## src/rtl/fwd_unit.sv

```systemverilog
// Operand forwarding tracker: two retirement slots (S1 = just left EX, S2 = in WB) muxed over RF read data.
// Define FWD_WB_EN to enable the S2 forwarding path; otherwise S2 hits raise raw_stall instead.
module fwd_unit #(
  parameter int DATAW = 32,
  parameter int REGAW = 4,
  parameter int ALUAW = 4
) (
  input  logic             clk,
  input  logic             rst,
  input  logic             stall,
  input  logic             flush,
  input  logic             in_valid,
  input  logic [ALUAW-1:0] in_opcode,
  input  logic [REGAW-1:0] in_rd,
  input  logic [DATAW-1:0] in_result,
  input  logic [REGAW-1:0] rn,
  input  logic [REGAW-1:0] rm,
  input  logic [DATAW-1:0] rn_rf,
  input  logic [DATAW-1:0] rm_rf,
  output logic [DATAW-1:0] rn_val,
  output logic [DATAW-1:0] rm_val,
  output logic [1:0]       rn_fwd,
  output logic [1:0]       rm_fwd,
  output logic             raw_stall,
  output logic             wb_en,
  output logic [REGAW-1:0] wb_rd,
  output logic [DATAW-1:0] wb_data
);

  localparam logic [REGAW-1:0] PC_REG = {REGAW{1'b1}};
  localparam logic [ALUAW-1:0] OP_TST = ALUAW'(4'h8);
  localparam logic [ALUAW-1:0] OP_TEQ = ALUAW'(4'h9);
  localparam logic [ALUAW-1:0] OP_CMP = ALUAW'(4'hA);
  localparam logic [ALUAW-1:0] OP_CMN = ALUAW'(4'hB);

  logic             s1_valid, s1_wr;
  logic [REGAW-1:0] s1_rd;
  logic [DATAW-1:0] s1_data;
  logic             s2_valid, s2_wr;
  logic [REGAW-1:0] s2_rd;
  logic [DATAW-1:0] s2_data;

  logic in_flag_only;
  logic in_wr;

  assign in_flag_only = (in_opcode == OP_TST) || (in_opcode == OP_TEQ) ||
                        (in_opcode == OP_CMP) || (in_opcode == OP_CMN);
  // R15 results go down the branch path, so they never become forwardable writes.
  assign in_wr = in_valid && !in_flag_only && (in_rd != PC_REG);

  always_ff @(posedge clk) begin
    if (rst) begin
      s1_valid <= 1'b0;
      s1_wr    <= 1'b0;
      s1_rd    <= '0;
      s1_data  <= '0;
      s2_valid <= 1'b0;
      s2_wr    <= 1'b0;
      s2_rd    <= '0;
      s2_data  <= '0;
    end else if (flush) begin
      s1_valid <= 1'b0;
      s1_wr    <= 1'b0;
      s1_rd    <= '0;
      s1_data  <= '0;
      if (!stall) begin
        s2_valid <= s1_valid;
        s2_wr    <= s1_wr;
        s2_rd    <= s1_rd;
        s2_data  <= s1_data;
      end
    end else if (!stall) begin
      s1_valid <= in_valid;
      s1_wr    <= in_wr;
      s1_rd    <= in_rd;
      s1_data  <= in_result;
      s2_valid <= s1_valid;
      s2_wr    <= s1_wr;
      s2_rd    <= s1_rd;
      s2_data  <= s1_data;
    end
  end

  logic rn_hit1, rn_hit2, rm_hit1, rm_hit2;
  logic rn_raw, rm_raw;

  assign rn_hit1 = s1_valid && s1_wr && (s1_rd == rn) && (rn != PC_REG);
  assign rn_hit2 = s2_valid && s2_wr && (s2_rd == rn) && (rn != PC_REG);
  assign rm_hit1 = s1_valid && s1_wr && (s1_rd == rm) && (rm != PC_REG);
  assign rm_hit2 = s2_valid && s2_wr && (s2_rd == rm) && (rm != PC_REG);

  always_comb begin
    rn_fwd = 2'd0;
    rn_val = rn_rf;
    rn_raw = 1'b0;
    if (rn_hit1) begin
      rn_fwd = 2'd1;
      rn_val = s1_data;
    end else if (rn_hit2) begin
`ifdef FWD_WB_EN
      rn_fwd = 2'd2;
      rn_val = s2_data;
`else
      rn_raw = 1'b1;
`endif
    end
  end

  always_comb begin
    rm_fwd = 2'd0;
    rm_val = rm_rf;
    rm_raw = 1'b0;
    if (rm_hit1) begin
      rm_fwd = 2'd1;
      rm_val = s1_data;
    end else if (rm_hit2) begin
`ifdef FWD_WB_EN
      rm_fwd = 2'd2;
      rm_val = s2_data;
`else
      rm_raw = 1'b1;
`endif
    end
  end

`ifdef FWD_WB_EN
  assign raw_stall = 1'b0;
  logic unused_raw;
  assign unused_raw = rn_raw | rm_raw;
`else
  assign raw_stall = rn_raw | rm_raw;
`endif

  // S2 is written only on the cycle it advances; a reset in that cycle drops the write.
  assign wb_en   = s2_valid && s2_wr && !stall && !rst;
  assign wb_rd   = s2_rd;
  assign wb_data = s2_data;

endmodule

```

## config.mk

```make
export PLATFORM = asap7
export DESIGN_NAME = fwd_unit
export DESIGN_NICKNAME = d
export VERILOG_FILES = /design/src/rtl/fwd_unit.sv
export SDC_FILE = /design/constraint.sdc
export NUM_CORES = 1
export LEC_CHECK = 0
export ABC_CLOCK_PERIOD_IN_PS = 560
export BUFFER_PORTS_ARGS = -buffer_cell BUFx2_ASAP7_75t_R
export CAP_MARGIN = 20
export CORE_MARGIN = 1
export CORE_UTILIZATION = 53
export CORNER = BC
export CTS_CLUSTER_DIAMETER = 10
export DETAILED_ROUTE_END_ITERATION = 10
export PLACE_DENSITY = 0.88
export RECOVER_POWER = 50
export SYNTH_ARGS = -nofsm -noshare
export SYNTH_HDL_FRONTEND = slang
export SYNTH_SLANG_ARGS = --single-unit
```

## constraint.sdc

```tcl
# times in ps, capacitances in fF
create_clock -name clk -period 560 [get_ports clk]
set_input_delay 56 -clock clk [delete_from_list [all_inputs] [get_ports clk]]
set_output_delay 56 -clock clk [all_outputs]
set_load 3 [all_outputs]
```

==> implementation parameters, run 1 <==
Parameter                              Value

Route
  Routed wire per std cell ... 2.12 um
  Iter 0 DRT Violations ... 152
  Total iterations of the first detailed-routing run ... 4
  Count of nets left with antenna violations after detail routing ... 0
  Post-route DRC violation count ... 0
  Average vias per placed instance ... 7.21
  Final wirelength ... 1680 um
  Vias post-DR ... 5703

Timing
  Setup-failing EPs final ... 0
  Unrepaired setup endpoints after global routing ... false
  Final min period ... 428 ps
  Final Slew Violations ... 92
  Total negative slack for setup checks ... 0 ps
  Final hold violation count ... 0
  Achievable clock frequency ... 2330 MHz
  Worst Max-Slew Pin Slew ... 334 ps
  Slew HR ... -4.49%
  Share of the clock period used by the worst path after layout ... 76.5%
  Clock tree skew after final layout ... 1.70 ps

Pwr
  Switching Share ... 26.6%
  Portion of total power attributed to sequential cells ... 46.0%
  Leakage Power ... 52.4 nW
  Pwr Total ... 482 uW
  Internal power component ... 354 uW
  Power density relative to cell area ... 6040 mW/mm^2
  Part of the power in combinational logic ... 24.3%
  Clock share of power ... 29.8%
  Maximum ir drop on the vdd rail ... 2580 uV
  Net switching power of the design ... 128 uW

CTS
  Clock tree from TritonCTS ... built
  Number of sinks driven by the clock tree ... 76
  Clock edge transition at the registers on the reported setup and hold paths ... 17 ps
  Clock latency at the later pin of the worst-skew pair ... 46 ps
  Resized Gates After CTS ... 0
  Total setup buffers inserted after CTS ... 0
  Quantity of hold-fixing buffers added after cts ... 0
  Clock buffers created by TritonCTS ... 9
  Maximum count of clock buffers along a single path ... 2
  CTS H-Tree Depth ... 3
  Root buf cell ... BUFx4

Critical path
  Worst Path Max Fanout ... 114
  Data required, critical path ... 596 ps
  Largest delay share family, worst path ... buffers and inverters
  Critical Path Most Common Cell ... BUFx2
  CP Cell Sequence ... BUFx2 > BUFx2 > INVx1 > NAND2x1 > OA211x2
  Worst setup path startpoint ... stall
  Count of cells along the worst register-to-register path ... 2
  Worst R2R Start ... s1_rd[3]
  Endpoint of the most critical setup path ... wb_rd[1]
  Category of the worst setup path launch point ... input port
  Cell at the slowest stage of the critical path ... INVx1
  Terminus of the critical flop-to-flop path ... wb_rd[3]
  Crit path buffers/inverters ... 3
  Crit-path max cell delay ... 156 ps
  Levels on crit path ... 5
  Setup slack of the most critical reg-to-reg path ... 465 ps
  Arrival time of the worst setup path ... 464 ps
  Setup Crit Path Kind ... in -> reg
  Type of element capturing the critical path ... register

Global route
  Wire length of the first global-routing pass ... 2550 um
  Remaining global-route overflow ... 0
  Maximum number of pins on one net before global-route repair ... 115
  All-Layer GR Usage ... 11.8%
  Via count of the first global-routing pass ... 5513

Min path
  Type of the tightest min-delay check ... in -> reg
  Startpoint of the worst hold path ... in_rd[1]

Final layout
  Relative area change from synthesis to final layout ... 24.8%
  Number of diodes ... 0
  Final layout net count ... 824
  Share of post-route cells with drive strength above 1 ... 68.4%

Yosys
  Number of synthesized register bits ... 76
  Unique masters post-synth ... 21
  Number of instances in the synthesized netlist ... 528
  Mean cell area of the mapped netlist ... 0.121 um^2
  Fraction of synthesized cell area taken by the top area cell type ... 34.7%
  Synth Cell Area ... 63.9 um^2
  Leading area contributor after synthesis ... DFFHQNx1
  Number of warnings issued by yosys ... 1
  Leading post-synthesis cells by cell area ... DFFHQNx1 (35%), OA211x2 (26%), AO21x2 (9.3%)
  Sequential-to-total area share from yosys stat ... 34.7%

Floorplanning
  Starting Density ... 54.3%
  Floorplan Core Area ... 118 um^2
  Width of the chip ... 13.0 um
  I/O pins ... 223
  Std-Cell Rows ... 40
  Die Y-Extent ... 13.0 um
  Area enclosed by the die boundary ... 169 um^2

Placement
  Input/output buffers ... 218
  RD Place Congestion ... 0.544
  HPWL after detailed placement ... 1200 um

Job
  Max Cap Violations ... 1

Outcome
  Run status ... finished, violations left
  Failing checks ... capacitance limit, slew limit
layout make-up:
class	instances	area (um^2)
clock buffer	15	1.76
fill	624	38.0
tap	80	2.33
multi-input combinational	318	34.0
tie	2	0.0875
timing repair buffer	219	16.0
sequential	76	22.2
inverter	81	3.54
how the worst min path moves through the flow:
stage                        endpoint  depth (start not counted)  slack [ps]
after global placement    wb_data[10]                          2          54
after CTS                    s1_rd[1]                          2          28
after detailed placement   s1_data[9]                          2          54
final                        s1_rd[1]                          2          30
after global routing         s1_rd[1]                          2          27
after floorplan            s1_data[0]                          2          53
flip-flops by register name, indices dropped and copies added (netlist names):
signal / cells
s1_data: 32
s2_valid: 1
s1_rd: 4
wb_data: 32
wb_rd: 4
s1_valid: 1
s2_wr: 1
s1_wr: 1
metrics by stage:
stage / cell area (um^2) / utilization [%] / setup WS, ps / std cells / hold WS [ps]
after floorplan: 64.0 / - / 329 / 529 / 52.7
after global placement: 78.1 / 66.3 / 187 / 776 / 53.8
after detailed placement: 78.1 / 66.3 / 183 / 776 / 54.1
after CTS: 79.9 / 67.8 / 145 / 791 / 28.0
after global routing: 79.8 / 67.8 / 122 / 791 / 26.6
final: 79.8 / 67.8 / 132 / 791 / 29.6
routing by layer:
| metal | track usage, % | vias up | routed length [um] |
|---|---|---|---|
| M3 | 23.5 | 500 | 777 |
| M7 | 0 | - | 0 |
| M5 | 6.87 | 0 | 157 |
| M4 | 3.66 | 164 | 204 |
| M2 | 24.3 | 2858 | 537 |
| M6 | 0 | 0 | 0 |
| M1 | - | 2181 | - |
power by group through the flow:
| stage | clock network (mW) | logic, mW | registers [mW] |
|---|---|---|---|
| 3_3_place_gp | 0 | 0.112 | 0.228 |
| 3_5_place_dp | 0 | 0.114 | 0.229 |
| 2_1_floorplan | 0 | 0.0748 | 0.228 |
| 5_1_grt | 0.150 | 0.122 | 0.222 |
| 6_report | 0.143 | 0.117 | 0.222 |
| 4_1_cts | 0.144 | 0.114 | 0.222 |
worst register-to-register path, stage by stage (launching register included):
cell	delay, ps
DFFHQNx1	51
NAND2x1	8
OA211x2	35
cell usage after synthesis, drive strengths merged:
| cell type | n |
|---|---|
| OR3 | 2 |
| NOR2 | 5 |
| OAI21 | 4 |
| AND3 | 3 |
| BUF | 52 |
| TIELO | 1 |
| AND4 | 5 |
| AO21 | 64 |
| INV | 81 |
| XOR2 | 12 |
| OA211 | 141 |
| AO33 | 1 |
| DFFHQN | 76 |
| OA21 | 2 |
| OR2 | 35 |
| OR4 | 1 |
| AND2 | 1 |
| NAND2 | 42 |
cells by family (layout without fill, tap and decap cells):
| family | after synthesis | after routing | synth area share [%] |
|---|---|---|---|
| AO/OA/AOI/OAI | 212 | 212 | 37.1 |
| buffers and inverters | 133 | 315 | 12.2 |
| other | 1 | 2 | 0.0684 |
| XOR/XNOR | 12 | 12 | 3.01 |
| AND/OR/NAND/NOR | 94 | 94 | 13.0 |
| flip-flops | 76 | 76 | 34.7 |
placed cells by master (no fill, tap or decap):
cell and n:
AND4x2 2, OAI21x1 4, OA211x2 141, OR3x1 2, AO21x1 6, DFFHQNx1 76, AND3x1 3, INVx1 81
BUFx12 2, AO33x2 1, OR2x2 35, XOR2x2 12, AND2x2 1, BUFx2 221, TIELOx1 2, BUFx4f 2
OA21x2 2, AND4x1 3, AO21x2 58, BUFx4 9, OR4x1 1, NAND2x1 42, NOR2x1 5
Power figures use the tool's default switching activity.
==> run 2, diff against run 1 <==
ABC_CLOCK_PERIOD_IN_PS = 350   (was 560)
CORE_UTILIZATION = 45   (was 53)
PLACE_DENSITY = 0.79   (was 0.88)
clock period = 350 ps   (was 560 ps; I/O delays follow)
==> run 2 against run 1 <==
The run now ends clean. Sequential power up 59%. Worst setup slack got worse by 120 ps. Via count is 0.21% higher. Cell count up 2.0%.
==> implementation parameters, run 2 (synthesis gave the netlist of run 1 again) <==
Parameter                              Value

Outcome
  Run status ... complete, no violations

Critical path
  Type of element capturing the critical path ... output port
  Worst Path Max Fanout ... 33 (-71%)
  Setup slack of the most critical reg-to-reg path ... 257 ps (-209 ps)
  Category of the worst setup path launch point ... register
  Terminus of the critical flop-to-flop path ... wb_rd[3]
  Worst R2R Start ... s1_rd[3]
  Count of cells along the worst register-to-register path ... 2 (unchanged)
  Setup Crit Path Kind ... reg -> out
  Arrival time of the worst setup path ... 300 ps (-164 ps)
  Data required, critical path ... 315 ps (-281 ps)

Min path
  Number of cells on the worst hold path ... 2 (unchanged)
  Startpoint of the worst hold path ... in_rd[3]
  Terminating pin of the worst hold path ... s1_rd[3]
  Type of the tightest min-delay check ... in -> reg

Floorplanning
  Floorplan Core Area ... 138 um^2 (+17%)
  I/O pins ... 223 (unchanged)
  Area enclosed by the die boundary ... 194 um^2 (+15%)
  Starting Density ... 46.4% (-7.9 points)
  Die Y-Extent ... 13.9 um (+7.2%)
  Std-Cell Rows ... 43 (+7.5%)
  Width of the chip ... 13.9 um (+7.2%)

Route
  Final wirelength ... 1700 um (+1.3%)
  Iter 0 DRT Violations ... 175 (+15%)
  Count of nets left with antenna violations after detail routing ... 0 (unchanged)
  Post-route DRC violation count ... 0 (unchanged)
  Average vias per placed instance ... 7.08 (-1.8%)
  Routed wire per std cell ... 2.10 um (-0.75%)
  Vias post-DR ... 5715 (+0.21%)
  Total iterations of the first detailed-routing run ... 3 (-1)

Timing
  Final hold violation count ... 0 (unchanged)
  Setup WS post-layout ... 15.0 ps (-117 ps)
  Setup-failing EPs final ... 0 (unchanged)
  Unrepaired setup endpoints after global routing ... false
  Worst Max-Slew Pin Slew ... 170 ps (-164 ps)
  Share of the clock period used by the worst path after layout ... 95.7%
  Final hold slack ... 6.56 ps (-23.1 ps)
  Total negative slack for setup checks ... 0 ps (unchanged)
  Final min period ... 335 ps
  Achievable clock frequency ... 2990 MHz
  Final Slew Violations ... 0 (-100%)
  Clock tree skew after final layout ... 3.01 ps (+1.31 ps)
  Slew HR ... 46.9% (+51 points)

Final layout
  Relative area change from synthesis to final layout ... 26.7%
  Share of post-route cells with drive strength above 1 ... 68.8% (+0.44 points)
  Number of diodes ... 0 (unchanged)
  Fill count ... 750 (+20%)
  Final core area utilization ... 58.8% (-9.0 points)
  Cell area after layout ... 81.0 um^2 (+1.5%)
  Final layout net count ... 833 (+1.1%)
  Most common cell after layout, fill and taps aside ... BUFx2
  Number of standard cells in the final layout excluding fillers ... 807 (+2.0%)
  Commonest cells after routing, fill and taps aside ... BUFx2 (220), OA211x2 (141), INVx1 (81)

Placement
  Standard cell area after detailed placement ... 79.1 um^2 (+1.2%)
  Number of placed instances with taps included ... 791 (+1.9%)
  Input/output buffers ... 218 (unchanged)
  HPWL after detailed placement ... 1240 um (+3.4%)
  Post-Place Worst Slack ... 63.4 ps (-120 ps)
  RD Place Congestion ... 0.573 (+5.3%)

CTS
  Root buf cell ... BUFx4
  Total setup buffers inserted after CTS ... 0 (unchanged)
  Number of sinks driven by the clock tree ... 76 (unchanged)
  CTS H-Tree Depth ... 3 (unchanged)
  Maximum count of clock buffers along a single path ... 2 (unchanged)
  Clock latency at the later pin of the worst-skew pair ... 47 ps (+2 ps)
  Quantity of hold-fixing buffers added after cts ... 0 (unchanged)
  Clock edge transition at the registers on the reported setup and hold paths ... 19 ps (+2 ps)
  Clock tree from TritonCTS ... built
  Clock buffers created by TritonCTS ... 9 (unchanged)

Pwr
  Clock share of power ... 31.6% (+1.8 points)
  Power density relative to cell area ... 9700 mW/mm^2 (+61%)
  Internal power component ... 573 uW (+62%)
  Net switching power of the design ... 213 uW (+66%)
  Maximum ir drop on the vdd rail ... 3710 uV (+44%)
  Portion of total power attributed to sequential cells ... 45.1% (-0.9 points)
  Pwr Total ... 786 uW (+63%)
  Part of the power in combinational logic ... 23.3% (-1.0 points)
  Leakage Power ... 53.5 nW (+2.2%)
  Switching Share ... 27.1% (+0.46 points)

Global route
  All-Layer GR Usage ... 10.4% (-1.4 points)
  Remaining global-route overflow ... 0 (unchanged)
  Wire length of the first global-routing pass ... 2610 um (+2.4%)
  Via count of the first global-routing pass ... 5518 (+0.091%)
  Maximum number of pins on one net before global-route repair ... 72 (-37%)

Job
  Max Cap Violations ... 0 (-1)
## run 2: how the worst max path moves through the flow
stage / start / endpoint
6_report: s1_rd[0] / rn_val[9]
5_1_grt: s1_rd[0] / rn_val[12]
4_1_cts: s1_rd[0] / rn_val[12]
3_5_place_dp: s1_rd[0] / rn_val[12]
3_3_place_gp: s1_rd[0] / rn_val[9]
2_1_floorplan: s1_rd[1] / rm_fwd[0]
## run 2: per-layer routing
layer  wire length (um)  part of all wire, %  vias up  track usage (%)
M1                    -                    -     2200                -
M2                  594                   35     2930             22.8
M3                  758                   45      448             19.5
M4                  214                   13      137             3.92
M5                  129                  7.6        0             5.09
M6                    0                    0        0                0
M7                    0                    0        -                0
## run 2: final cells by class
cell class	instances	area [um^2]	share of cell area [%]
clock buffers	14	1.81	2.23
clock inverters	2	0.146	0.180
inverters	81	3.54	4.37
multi-input cells	318	34.0	41.9
flip-flops and latches	76	22.2	27.3
well taps	86	2.51	3.09
tie cells	2	0.0875	0.108
repair buffers	228	16.8	20.7
## run 2: critical path, cell delays in order, from the launching register on
cell and delay, ps:
DFFHQNx1 42, INVx1 15, OA211x2 60, OAI21x1 56, BUFx3 36, AO21x2 21
BUFx2 16
## run 2: what timing repair did
| action | 4_1_cts | 5_1_grt |
|---|---|---|
| resized for setup | 0 | 0 |
| endpoints found under the hold margin | 0 | 0 |
| setup endpoints to repair | 0 | 16 |
## run 2: power by group through the flow
stage	clock, mW	sequential [mW]	combinational, mW
3_3_place_gp	0	0.366	0.181
4_1_cts	0.249	0.355	0.183
6_report	0.249	0.354	0.183
2_1_floorplan	0	0.365	0.120
3_5_place_dp	0	0.366	0.183
5_1_grt	0.259	0.355	0.191
==> run 3, diff against run 2 <==
BUFFER_PORTS_ARGS = -buffer_cell BUFx4_ASAP7_75t_R   (was -buffer_cell BUFx2_ASAP7_75t_R)
SETUP_SLACK_MARGIN = 40.0   (was default)
==> run 3 against run 2 <==
Worst setup slack improved by 45 ps. Clock skew shrank 0.56 ps. Non-clock buffer count increased by 3. Cell count increased by 0.25%. Register-to-register slack is essentially flat. Hold slack improved by 4.1 ps. Maximum frequency up 16%. Clock power hardly changed.
==> implementation parameters, run 3 (synthesis gave the netlist of run 1 again) <==
Parameter                              Value

CTS
  Root buf cell ... BUFx4
  Clock latency at the later pin of the worst-skew pair ... 48 ps (about the same)
  Number of sinks driven by the clock tree ... 76 (unchanged)
  Clock tree from TritonCTS ... built
  Quantity of hold-fixing buffers added after cts ... 0 (unchanged)
  Clock buffers created by TritonCTS ... 9 (unchanged)
  Clock edge transition at the registers on the reported setup and hold paths ... 19 ps (about the same)
  Maximum count of clock buffers along a single path ... 2 (unchanged)
  CTS H-Tree Depth ... 3 (unchanged)

Floorplanning
  Std-Cell Rows ... 43 (unchanged)
  I/O pins ... 223 (unchanged)
  Width of the chip ... 13.9 um (unchanged)
  Starting Density ... 46.4% (unchanged)
  Floorplan Core Area ... 138 um^2 (unchanged)
  Area enclosed by the die boundary ... 194 um^2 (unchanged)
  Die Y-Extent ... 13.9 um (unchanged)

Placement
  Input/output buffers ... 218 (unchanged)
  RD Place Congestion ... 0.564 (-1.6%)
  Standard cell area after detailed placement ... 85.5 um^2 (+8.1%)
  HPWL after detailed placement ... 1300 um (+4.6%)
  Post-Place Worst Slack ... 89.3 ps (+25.9 ps)

Final layout
  Most common cell after layout, fill and taps aside ... BUFx4
  Relative area change from synthesis to final layout ... 37.0%
  Multi-input logic area ... 34.0 um^2 (unchanged)
  Number of diodes ... 0 (unchanged)
  Sequential cell area ... 22.2 um^2 (unchanged)
  Cell area after layout ... 87.6 um^2 (+8.1%)
  Fill count ... 764 (+1.9%)
  Share of post-route cells with drive strength above 1 ... 68.9% (+0.086 points)
  Final layout net count ... 836 (+0.36%)
  Commonest cells after routing, fill and taps aside ... BUFx4 (226), OA211x2 (141), INVx1 (81)

Timing
  Setup-failing EPs final ... 0 (unchanged)
  Final min period ... 290 ps (-45.4 ps)
  Total negative slack for setup checks ... 0 ps (unchanged)
  Achievable clock frequency ... 3450 MHz (+16%)
  Final hold violation count ... 0 (unchanged)
  Final hold slack ... 10.7 ps (+4.13 ps)
  Setup WS post-layout ... 60.4 ps (+45.4 ps)
  Final Slew Violations ... 0 (unchanged)
  Clock tree skew after final layout ... 2.44 ps (-0.563 ps)
  Unrepaired setup endpoints after global routing ... false
  Slew HR ... 32.1% (-15 points)
  Share of the clock period used by the worst path after layout ... 82.7% (-13 points)
  Worst Max-Slew Pin Slew ... 217 ps (+47.3 ps)

Pwr
  Power density relative to cell area ... 9410 mW/mm^2 (-3.0%)
  Maximum ir drop on the vdd rail ... 3420 uV (-7.6%)
  Leakage Power ... 60.9 nW (+14%)
  Pwr Total ... 824 uW (+4.9%)

Global route
  Remaining global-route overflow ... 0 (unchanged)
  Wire length of the first global-routing pass ... 2640 um (+0.99%)
  All-Layer GR Usage ... 10.7% (+0.32 points)
  Via count of the first global-routing pass ... 5420 (-1.8%)
  Maximum number of pins on one net before global-route repair ... 60 (-17%)

Route
  Routed wire per std cell ... 2.16 um (+2.6%)
  Iter 0 DRT Violations ... 139 (-21%)
  Vias post-DR ... 5735 (+0.35%)
  Average vias per placed instance ... 7.09 (+0.10%)
  Post-route DRC violation count ... 0 (unchanged)
  Count of nets left with antenna violations after detail routing ... 0 (unchanged)
  Total iterations of the first detailed-routing run ... 4 (+1)
  Final wirelength ... 1750 um (+2.9%)

Critical path
  Worst Path Max Fanout ... 32 (-3.0%)
  Category of the worst setup path launch point ... register
  Crit-path max cell delay ... 52 ps (-9 ps)
  Cell at the slowest stage of the critical path ... DFFHQNx1
  Arrival time of the worst setup path ... 255 ps (-45 ps)
  Data required, critical path ... 315 ps (about the same)
  CP Cell Sequence ... XOR2x2 > AND4x2 > BUFx3 > OA211x2 > AO21x2 > BUFx4
  Type of element capturing the critical path ... output port
  Setup Crit Path Kind ... reg -> out

Job
  Max Cap Violations ... 0 (unchanged)

Min path
  Type of the tightest min-delay check ... in -> reg

Outcome
  Run status ... complete, no violations
-- run 3: area by class of cell --
class | instances | share of cell area (%)
repair buffers | 231 | 26.7
clock inverters | 2 | 0.166
well taps | 86 | 2.86
clock buffers | 13 | 2.08
flip-flops and latches | 76 | 25.3
tie cells | 2 | 0.0999
inverters | 81 | 4.04
multi-input cells | 318 | 38.8
-- run 3: per-layer routing --
metal	up-vias	GRT usage, %	routed length (um)
M1	2205	-	-
M2	2957	22.5	598
M3	433	21.0	806
M4	140	3.88	215
M5	0	5.35	125
M6	0	0	0
M7	-	0	0
-- run 3: what timing repair did --
item,in CTS,in global routing
setup buffers,1,1
setup endpoints to repair,26,20
gates resized for setup,1,0
-- run 3: where the power goes --
group	internal [mW]	total [mW]	leakage (nW)	switching, mW
Sequential	0.344	0.354	12.4	0.0103
Clock	0.135	0.252	1.64	0.117
Combinational	0.131	0.217	47.0	0.0865
-- run 3: worst paths after layout --
check,startpoint,endpoint,slack [ps],depth (start not counted)
setup / recovery,s1_rd[1],rm_val[17],60,6
hold / removal,in_rd[3],s1_rd[3],11,2
setup reg to reg,s1_rd[1],s1_rd[1],257,2
hold reg to reg,s1_data[22],wb_data[22],54,2
-- run 3: critical path, delay by kind of cell (launching register included) --
family | cells | cell delay, ps
compound gates | 2 | 58
simple gates | 1 | 16
xor+xnor | 1 | 27
flops | 1 | 52
buf+inv | 2 | 46
-- run 3: per-stage QoR --
stage,cells,utilization (%)
floorplan,529,-
finish,809,63.5
detailed placement,792,62.0
CTS,808,63.5
global placement,792,62.0
global route,809,63.5
